$ cat src/rtl/cpu_ctrl_pkg.sv
// Shared definitions for the pipeline control unit: opcode constants, trap-cause
// encodings, FSM state enumeration and opcode classification helper.
package cpu_ctrl_pkg;

  localparam int unsigned OP_TRAP = 0;
  localparam int unsigned OP_MUL  = 7;
  localparam int unsigned OP_DIV  = 8;

  typedef enum logic [1:0] {
    CauseNone    = 2'd0,
    CauseTrapOp  = 2'd1,
    CauseDivZero = 2'd2,
    CauseMemViol = 2'd3
  } trap_cause_e;

  typedef enum logic [1:0] {
    StIdle,
    StRun,
    StExecWait,
    StTrap
  } state_e;

  // Opcodes that stay in execute for more than one cycle.
  function automatic logic is_multi_cycle(input logic [31:0] opc);
    return (opc == OP_MUL) || (opc == OP_DIV);
  endfunction

endpackage

$ cat src/rtl/exec_timer.sv
// Execute-stage residency down-counter.
// Ports:
//   clk      - clock, rising edge
//   reset    - synchronous active-low reset, clears the count
//   load     - load load_val into the counter
//   load_val - residency in cycles (1..15)
//   enable   - decrement by one (ignored while load is high)
//   done     - current cycle is the last residency cycle
module exec_timer (
  input  logic       clk,
  input  logic       reset,
  input  logic       load,
  input  logic [3:0] load_val,
  input  logic       enable,
  output logic       done
);

  logic [3:0] count_q;

  always_ff @(posedge clk) begin
    if (!reset) begin
      count_q <= '0;
    end else if (load) begin
      count_q <= load_val;
    end else if (enable && (count_q != 4'd0)) begin
      count_q <= count_q - 4'd1;
    end
  end

  // A count of 0 is treated as done so a stray enable can never wedge the FSM.
  assign done = (count_q <= 4'd1);

endmodule

$ cat src/rtl/pipeline_control_unit.sv
// Pipeline control unit: accepts one instruction at a time over a valid/ready
// handshake, walks it through STAGES one-hot stage enables, holds multi-cycle
// opcodes in execute for MC_CYCLES cycles, and traps on the trap opcode or
// execute-stage faults.
// Ports:
//   clk, reset          - clock and synchronous active-low reset
//   instr, instr_valid  - instruction offer; instr_ready accepts it
//   stall               - freeze the current stage
//   div_by_zero_flag,
//   mem_violation_flag  - execute-stage faults
//   trap_clear          - leave trap mode
//   stage_en            - one-hot stage enable, bit 0 = fetch
//   retire              - pulse when an instruction completes write-back
//   trap_mode_flag      - unit is in trap
//   trap_cause          - latched trap cause
module pipeline_control_unit
  import cpu_ctrl_pkg::*;
#(
  parameter int unsigned WIDTH     = 20,
  parameter int unsigned OPC_W     = 5,
  parameter int unsigned STAGES    = 4,
  parameter int unsigned MC_CYCLES = 3
) (
  input  logic              clk,
  input  logic              reset,
  input  logic [WIDTH-1:0]  instr,
  input  logic              instr_valid,
  output logic              instr_ready,
  input  logic              stall,
  input  logic              div_by_zero_flag,
  input  logic              mem_violation_flag,
  input  logic              trap_clear,
  output logic [STAGES-1:0] stage_en,
  output logic              retire,
  output logic              trap_mode_flag,
  output logic [1:0]        trap_cause
);

  localparam logic [2:0] DecIdx     = 3'd1;
  localparam logic [2:0] PreExecIdx = 3'(STAGES - 3);
  localparam logic [2:0] ExecIdx    = 3'(STAGES - 2);
  localparam logic [2:0] WbIdx      = 3'(STAGES - 1);
  localparam logic [STAGES-1:0] FetchEn = STAGES'(1);

  state_e            state_q;
  logic [2:0]        idx_q;
  logic [WIDTH-1:0]  instr_q;
  logic [STAGES-1:0] stage_en_q;
  logic              trap_q;
  trap_cause_e       cause_q;

  logic [31:0] opc32;
  logic        in_exec, fault, at_wb, multi;
  logic        timer_load, timer_en, timer_done;
  logic        unused_instr_bits;

  assign opc32   = 32'(instr_q[WIDTH-1 -: OPC_W]);
  assign multi   = is_multi_cycle(opc32);
  assign fault   = div_by_zero_flag | mem_violation_flag;
  assign in_exec = ((state_q == StRun) && (idx_q == ExecIdx)) || (state_q == StExecWait);
  assign at_wb   = (state_q == StRun) && (idx_q == WbIdx);

  // Only the opcode field steers control; the operand bits are carried but unused.
  assign unused_instr_bits = ^instr_q[WIDTH-OPC_W-1:0];

  assign timer_load = (state_q == StRun) && (idx_q == PreExecIdx) && !stall && multi;
  assign timer_en   = (state_q == StExecWait) && !stall && !fault;

  exec_timer u_exec_timer (
    .clk      (clk),
    .reset    (reset),
    .load     (timer_load),
    .load_val (4'(MC_CYCLES)),
    .enable   (timer_en),
    .done     (timer_done)
  );

  always_ff @(posedge clk) begin
    if (!reset) begin
      state_q    <= StIdle;
      idx_q      <= '0;
      instr_q    <= '0;
      stage_en_q <= '0;
      trap_q     <= 1'b0;
      cause_q    <= CauseNone;
    end else begin
      unique case (state_q)
        StIdle: begin
          if (instr_valid) begin
            instr_q    <= instr;
            state_q    <= StRun;
            idx_q      <= '0;
            stage_en_q <= FetchEn;
          end
        end
        StRun, StExecWait: begin
          if (in_exec && fault) begin
            // Faults override stall; mem violation wins when both are raised.
            state_q    <= StTrap;
            stage_en_q <= '0;
            trap_q     <= 1'b1;
            cause_q    <= mem_violation_flag ? CauseMemViol : CauseDivZero;
          end else if (stall) begin
            // Hold everything.
          end else if (state_q == StExecWait) begin
            if (timer_done) begin
              state_q    <= StRun;
              idx_q      <= WbIdx;
              stage_en_q <= stage_en_q << 1;
            end
          end else if (idx_q == WbIdx) begin
            // Back-to-back issue straight out of write-back.
            if (instr_valid) begin
              instr_q    <= instr;
              idx_q      <= '0;
              stage_en_q <= FetchEn;
            end else begin
              state_q    <= StIdle;
              idx_q      <= '0;
              stage_en_q <= '0;
            end
          end else if ((idx_q == DecIdx) && (opc32 == OP_TRAP)) begin
            state_q    <= StTrap;
            stage_en_q <= '0;
            trap_q     <= 1'b1;
            cause_q    <= CauseTrapOp;
          end else if (timer_load) begin
            state_q    <= StExecWait;
            idx_q      <= ExecIdx;
            stage_en_q <= stage_en_q << 1;
          end else begin
            idx_q      <= idx_q + 3'd1;
            stage_en_q <= stage_en_q << 1;
          end
        end
        StTrap: begin
          if (trap_clear) begin
            state_q <= StIdle;
            idx_q   <= '0;
            trap_q  <= 1'b0;
            cause_q <= CauseNone;
          end
        end
      endcase
    end
  end

  assign stage_en       = stage_en_q;
  assign trap_mode_flag = trap_q;
  assign trap_cause     = cause_q;
  // Retire and ready follow the live stall so a frozen write-back neither retires nor accepts.
  assign retire         = reset && at_wb && !stall;
  assign instr_ready    = (state_q == StIdle) || (at_wb && !stall);

endmodule

$ cat config.mk
export PLATFORM = asap7
export DESIGN_NAME = pipeline_control_unit
export DESIGN_NICKNAME = d
export VERILOG_FILES = /design/src/rtl/cpu_ctrl_pkg.sv /design/src/rtl/exec_timer.sv /design/src/rtl/pipeline_control_unit.sv
export SDC_FILE = /design/constraint.sdc
export NUM_CORES = 1
export LEC_CHECK = 0
export BUFFER_PORTS_ARGS = -buffer_cell BUFx3_ASAP7_75t_R
export CORE_MARGIN = 1
export CORE_UTILIZATION = 56
export CORNER = BC
export CTS_BUF_LIST = BUFx4_ASAP7_75t_R
export DETAILED_ROUTE_END_ITERATION = 7
export MAX_ROUTING_LAYER = M5
export PLACE_DENSITY = 0.95
export SYNTH_ARGS = -nofsm -noshare
export SYNTH_HDL_FRONTEND = slang
export SYNTH_SLANG_ARGS = --single-unit
$ cat constraint.sdc
# times in ps, capacitances in fF
create_clock -name clk -period 250 [get_ports clk]
set_input_delay 62.5 -clock clk [delete_from_list [all_inputs] [get_ports clk]]
set_output_delay 62.5 -clock clk [all_outputs]
set_load 1 [all_outputs]
==> flow_metrics.py, run 1 <==
metrics = {
    "status": {
        "status": "completed",
    },
    "critical_path": {
        "crit_top_cell": "BUFx3",
        "path_cells": "BUFx3, AND3x1, AND4x1, BUFx3",
        "rr_startpoint": "idx_q[1]",
        "path_class": "reg -> out",
        "reg2regPathDepth": 6,
        "endpoint_kind": "primary output",
        "slowest_stage": "DFFHQNx2",
        "path_max_fanout": 7,
        "r2r_slack_ps": 33,
        "r2r_end": "instr_q[18]",
        "crit_path_max_incr_delay_ps": 57,
        "cp-start-kind": "register",
        "cp.required_ps": 188,
        "crit_arrival_ps": 177,
    },
    "floorplanning": {
        "die_w_microns": 7.84,
        "core_area_sq_um": 32.8,
        "rows": 21,
        "die_y_microns": 7.84,
        "ios": 36,
        "start_util_pct": 58.2,
        "dieArea_sq_um": 61.4,
    },
    "timing": {
        "final.setup_skew_ps": 2.03,
        "slew-limit-headroom_pct": 77.2,
        "slew_violations": 0,
        "finalSetupViolations": 0,
        "hold_viol_final": 0,
        "tightest_slew_ps": 72.9,
        "hold_slack_ps": 38.9,
        "finalCriticalPeriod_ps": 240,
        "fmax_mhz": 4170,
        "tns_ps": 0,
        "rsz0062_at_grt": "no",
        "finalCritPeriodShare_pct": 95.9,
    },
    "placement": {
        "gp_congestion": 0.551,
        "dp_hpwl_microns": 266,
        "port-buffer-count": 20,
    },
    "synthesis": {
        "synth-warning-count": 1,
        "async_flop_share_pct": 0,
        "synth_seq_area_share_pct": 32.1,
        "syn_inst": 154,
        "syn_area_sq_um": 19.1,
        "yosysUniqueCellTypes": 32,
        "synthFlopType": "DFFHQNx1",
        "synth_nets": 181,
        "syn_avg_cell_area_sq_um": 0.124,
        "ys_ff_latch": 21,
    },
    "power_and_ir_drop": {
        "netSwitchingPower_uw": 247,
        "vdd_drop_max_uv": 15400,
        "combinationalPowerShare_pct": 53.7,
        "total_leakage_power_uw": 0.0141,
        "p_int_uw": 384,
        "clock_power_share_pct": 12.4,
        "p_per_area_nw_per_um2": 28400,
        "p_sw_share_pct": 39.1,
        "pwr-share-seq_pct": 33.9,
    },
    "drt": {
        "drtPass1Iterations": 2,
        "routed_wl_microns": 339,
        "drtIter0Drc": 48,
        "drc": 0,
        "via_per_inst": 6.45,
        "dr_total_vias": 1406,
        "antenna_violating_nets_post_route": 0,
        "wl_per_cell_microns": 1.56,
    },
    "clocking": {
        "root_buffer": "BUFx4",
        "numCtsBuffers": 3,
        "clock_latency_ps": 39,
        "cts_tree": "built",
        "clk_path_buf_depth": 2,
        "cts.sinks": 21,
        "path_clk_slew_ps": 17,
        "htree_num_levels": 1,
    },
    "min_path": {
        "hold_path_end": "u_exec_timer.count_q[3]",
        "min_path_type": "reg -> reg",
        "hold_depth": 1,
        "min_from": "u_exec_timer.count_q[3]",
    },
    "layout": {
        "antenna_cells": 0,
        "final_common_cell": "BUFx3",
        "nNetsFinal": 204,
        "mostFrequentLayoutCells": "BUFx3, DFFHQNx1, INVx1",
        "drive_above_1_share_pct": 36.4,
        "fillers": 164,
        "syn2layout_area_growth_pct": 16.4,
    },
    "global_route": {
        "grt.total_usage_pct": 9.77,
        "grt_max_degree": 16,
        "grt_pass1_vias": 1426,
        "gr-total-overflow": 0,
        "grt_pass1_wl_microns": 583,
    },
    "job": {
        "max_cap_violations": 0,
    },
}
worst max path at each step:
stage	from	end	slack [ps]	depth (start not counted)
floorplan	state_q[0]	instr_q[16]	45	7
global placement	mem_violation_flag	instr_q[18]	19	7
detailed placement	mem_violation_flag	instr_q[18]	16	7
CTS	state_q[1]	retire	2	4
global route	state_q[1]	retire	6	4
finish	state_q[1]	retire	10	4
kinds of logic (layout without fill, tap and decap cells):
group | count (synthesis) | after routing | synth area share (%)
compound gates | 40 | 40 | 25.0
xor+xnor | 3 | 3 | 2.52
buf+inv | 25 | 47 | 8.03
flops | 21 | 21 | 32.1
simple gates | 65 | 65 | 32.3
Yosys cell counts (3+ instances only):
master    number  share of area [%]
OR3x1          9                4.1
AND4x1        10                5.4
OA21x2         4                2.1
NAND2x1       14                6.4
AND2x2         7                3.2
AOI211x1       3                2.8
AOI21x1        6                3.7
AO21x1         6                2.8
BUFx3          3                1.4
OA211x2       12                7.3
INVx1         17                3.9
DFFHQNx1      21                 32
AND3x1         6                2.8
NOR2x1         9                4.1
OR2x2          4                1.8
worst max-delay path, delay by kind of cell (launching register included):
kind | cells | cell delay (ps)
buffers and inverters | 2 | 37
flip-flops | 1 | 57
AND/OR/NAND/NOR | 2 | 44
state kept, by name, indices dropped and copies added (netlist names):
name                  count
stage_en                  4
instr_q                   5
u_exec_timer.count_q      4
state_q                   2
trap_cause                2
trap_mode_flag            1
idx_q                     3
what timing repair did:
action | in CTS | in global routing
gates resized for setup | 1 | 1
hold buffers | 0 | 0
setup buffers | 1 | 0
endpoints found under the setup margin | 1 | 1
gates cloned | 0 | 0
per-layer routing:
metal	vias to the layer above	wire, microns	GRT usage [%]
M7	-	0	-
M6	0	0	-
M5	0	16	3.39
M4	14	15	1.04
M3	59	169	16.0
M2	745	137	15.9
M1	588	-	-
power groups by stage:
stage / Combinational, uW / Clock [uW] / Sequential, uW
3_3_place_gp: 321 / 0 / 222
5_1_grt: 353 / 81.9 / 216
3_5_place_dp: 327 / 0 / 224
4_1_cts: 338 / 78.5 / 213
6_report: 339 / 78.1 / 214
2_1_floorplan: 304 / 0 / 210
cell type report:
cell class | count | area (sq um) | share of cell area (%)
flip-flops and latches | 21 | 6.15 | 27.7
clock buffers | 4 | 0.408 | 1.84
multi-input cells | 108 | 11.4 | 51.4
repair buffers | 24 | 2.10 | 9.46
well taps | 42 | 1.22 | 5.52
inverters | 19 | 0.904 | 4.07
metrics by stage:
| step | std cells | instance area (sq um) | utilization (%) | power (uW) | worst slack (ps) |
|---|---|---|---|---|---|
| after floorplan | 154 | 19.1 | - | 514 | 45.0 |
| after global placement | 213 | 21.7 | 66.2 | 544 | 19.4 |
| after detailed placement | 213 | 21.7 | 66.2 | 551 | 16.5 |
| after CTS | 218 | 22.2 | 67.7 | 630 | 2.39 |
| after global routing | 218 | 22.2 | 67.8 | 651 | 6.26 |
| final | 218 | 22.2 | 67.8 | 631 | 10.1 |
No activity file was read; power rests on OpenSTA's default activity.
==> inputs of run 2 (changes only) <==
- REMOVE_ABC_BUFFERS: not set -> 1
==> flow_metrics.py, run 2 (synthesized netlist as in run 1, its figures left out) <==
metrics = {
    "status": {
        "status": "completed",
    },
    "critical_path": {
        "reg2regPathDepth": 6,
        "crit_arrival_ps": 180,
        "r2r_end": "instr_q[19]",
        "path_class": "reg -> out",
        "path_max_fanout": 8,
        "r2r_slack_ps": 23,
        "cp.required_ps": 188,
        "endpoint_kind": "primary output",
        "cp-start-kind": "register",
        "rr_startpoint": "state_q[1]",
    },
    "drt": {
        "drtIter0Drc": 28,
        "antenna_violating_nets_post_route": 0,
        "dr_total_vias": 1428,
        "wl_per_cell_microns": 1.57,
        "routed_wl_microns": 343,
        "drtPass1Iterations": 2,
        "via_per_inst": 6.52,
        "drc": 0,
    },
    "global_route": {
        "grt_pass1_vias": 1436,
        "grt.total_usage_pct": 9.50,
        "grt_max_degree": 17,
        "gr-total-overflow": 0,
        "grt_pass1_wl_microns": 584,
    },
    "floorplanning": {
        "dieArea_sq_um": 61.4,
        "ios": 36,
        "core_area_sq_um": 32.8,
        "die_y_microns": 7.84,
        "die_w_microns": 7.84,
        "rows": 21,
        "start_util_pct": 58.2,
    },
    "timing": {
        "fmax_mhz": 4120,
        "hold_viol_final": 0,
        "finalSetupViolations": 0,
        "tns_ps": 0,
        "slew_violations": 0,
        "slew-limit-headroom_pct": 78.2,
        "tightest_slew_ps": 69.6,
        "rsz0062_at_grt": "no",
        "final.setup_skew_ps": 1.92,
        "finalCriticalPeriod_ps": 243,
        "finalCritPeriodShare_pct": 97.1,
    },
    "layout": {
        "largest_reg_flops": 5,
        "nNetsFinal": 205,
        "mostFrequentLayoutCells": "BUFx3, DFFHQNx1, INVx1",
        "regMostFlops": "instr_q",
        "final_common_cell": "BUFx3",
        "syn2layout_area_growth_pct": 16.8,
        "antenna_cells": 0,
        "drive_above_1_share_pct": 36.2,
        "fin_area_sq_um": 22.3,
    },
    "min_path": {
        "hold_path_end": "u_exec_timer.count_q[3]",
        "hold_depth": 1,
        "min_path_type": "reg -> reg",
        "min_from": "u_exec_timer.count_q[3]",
    },
    "job": {
        "max_cap_violations": 0,
    },
    "clocking": {
        "cts_tree": "built",
        "htree_num_levels": 1,
        "path_clk_slew_ps": 18,
        "numCtsBuffers": 3,
        "clk_path_buf_depth": 2,
        "clock_latency_ps": 39,
        "hold_buffers": 0,
        "root_buffer": "BUFx4",
        "cts.sinks": 21,
    },
    "power_and_ir_drop": {
        "total_leakage_power_uw": 0.0141,
        "vdd_drop_max_uv": 14800,
        "p_per_area_nw_per_um2": 28500,
    },
    "placement": {
        "place_area_sq_um": 21.7,
        "gp_congestion": 0.521,
        "dp_hpwl_microns": 265,
        "port-buffer-count": 20,
    },
}
## run 2: final cells by class
| cell class | instances | area (sq um) |
|---|---|---|
| multi-input combinational | 108 | 11.4 |
| fill | 167 | 10.5 |
| timing repair buffer | 25 | 2.19 |
| inverter | 19 | 0.904 |
| tap | 42 | 1.22 |
| clock buffer | 4 | 0.408 |
| sequential | 21 | 6.14 |
## run 2: worst max-delay path by stage
stage          depth (start not counted)          startpoint  slack, ps           to
2_1_floorplan                          5          state_q[1]         20  instr_q[15]
5_1_grt                                5          state_q[0]          4       retire
4_1_cts                                5          state_q[0]          1       retire
3_3_place_gp                           7  mem_violation_flag         19  instr_q[17]
6_report                               5          state_q[0]          7       retire
3_5_place_dp                           7  mem_violation_flag         17  instr_q[19]
## run 2: metrics by stage
stage / utilization, % / total power, uW / instances / worst slack, ps / hold WS, ps
final: 68.0 / 634 / 219 / 7.15 / 39.3
after global routing: 68.0 / 655 / 219 / 4.07 / 40.4
after CTS: 67.4 / 625 / 217 / 1.03 / 39.9
after detailed placement: 66.2 / 551 / 213 / 16.8 / 39.7
after global placement: 66.2 / 545 / 213 / 19.3 / 38.4
after floorplan: - / 490 / 148 / 19.6 / 37.5
## run 2: layer usage
metal | track usage, % | routed length, microns | vias to the layer above
M1 | - | - | 590
M3 | 16.1 | 181 | 98
M2 | 14.8 | 115 | 726
M4 | 2.36 | 34 | 14
M5 | 1.87 | 11 | 0
M7 | - | 0 | -
M6 | - | 0 | 0
## run 2: power breakdown
| part | total, uW | leakage [uW] | internal [uW] | switching (uW) |
|---|---|---|---|---|
| sequential | 210 | 0.00346 | 181 | 29.3 |
| clock | 77.8 | 0.000304 | 38.4 | 39.4 |
| combinational | 346 | 0.0103 | 169 | 177 |
## run 2: what timing repair did
action / CTS / global route
setup buffers: 0 / 2
hold endpoints to repair: 0 / 0
resized for setup: 0 / 1
setup endpoints to repair: 0 / 1
## run 2: critical path: stages, from the launching register on
cell      delay, ps
DFFHQNx2         53
INVx3             8
BUFx3            19
AND3x1           22
AND4x1           23
BUFx3            13
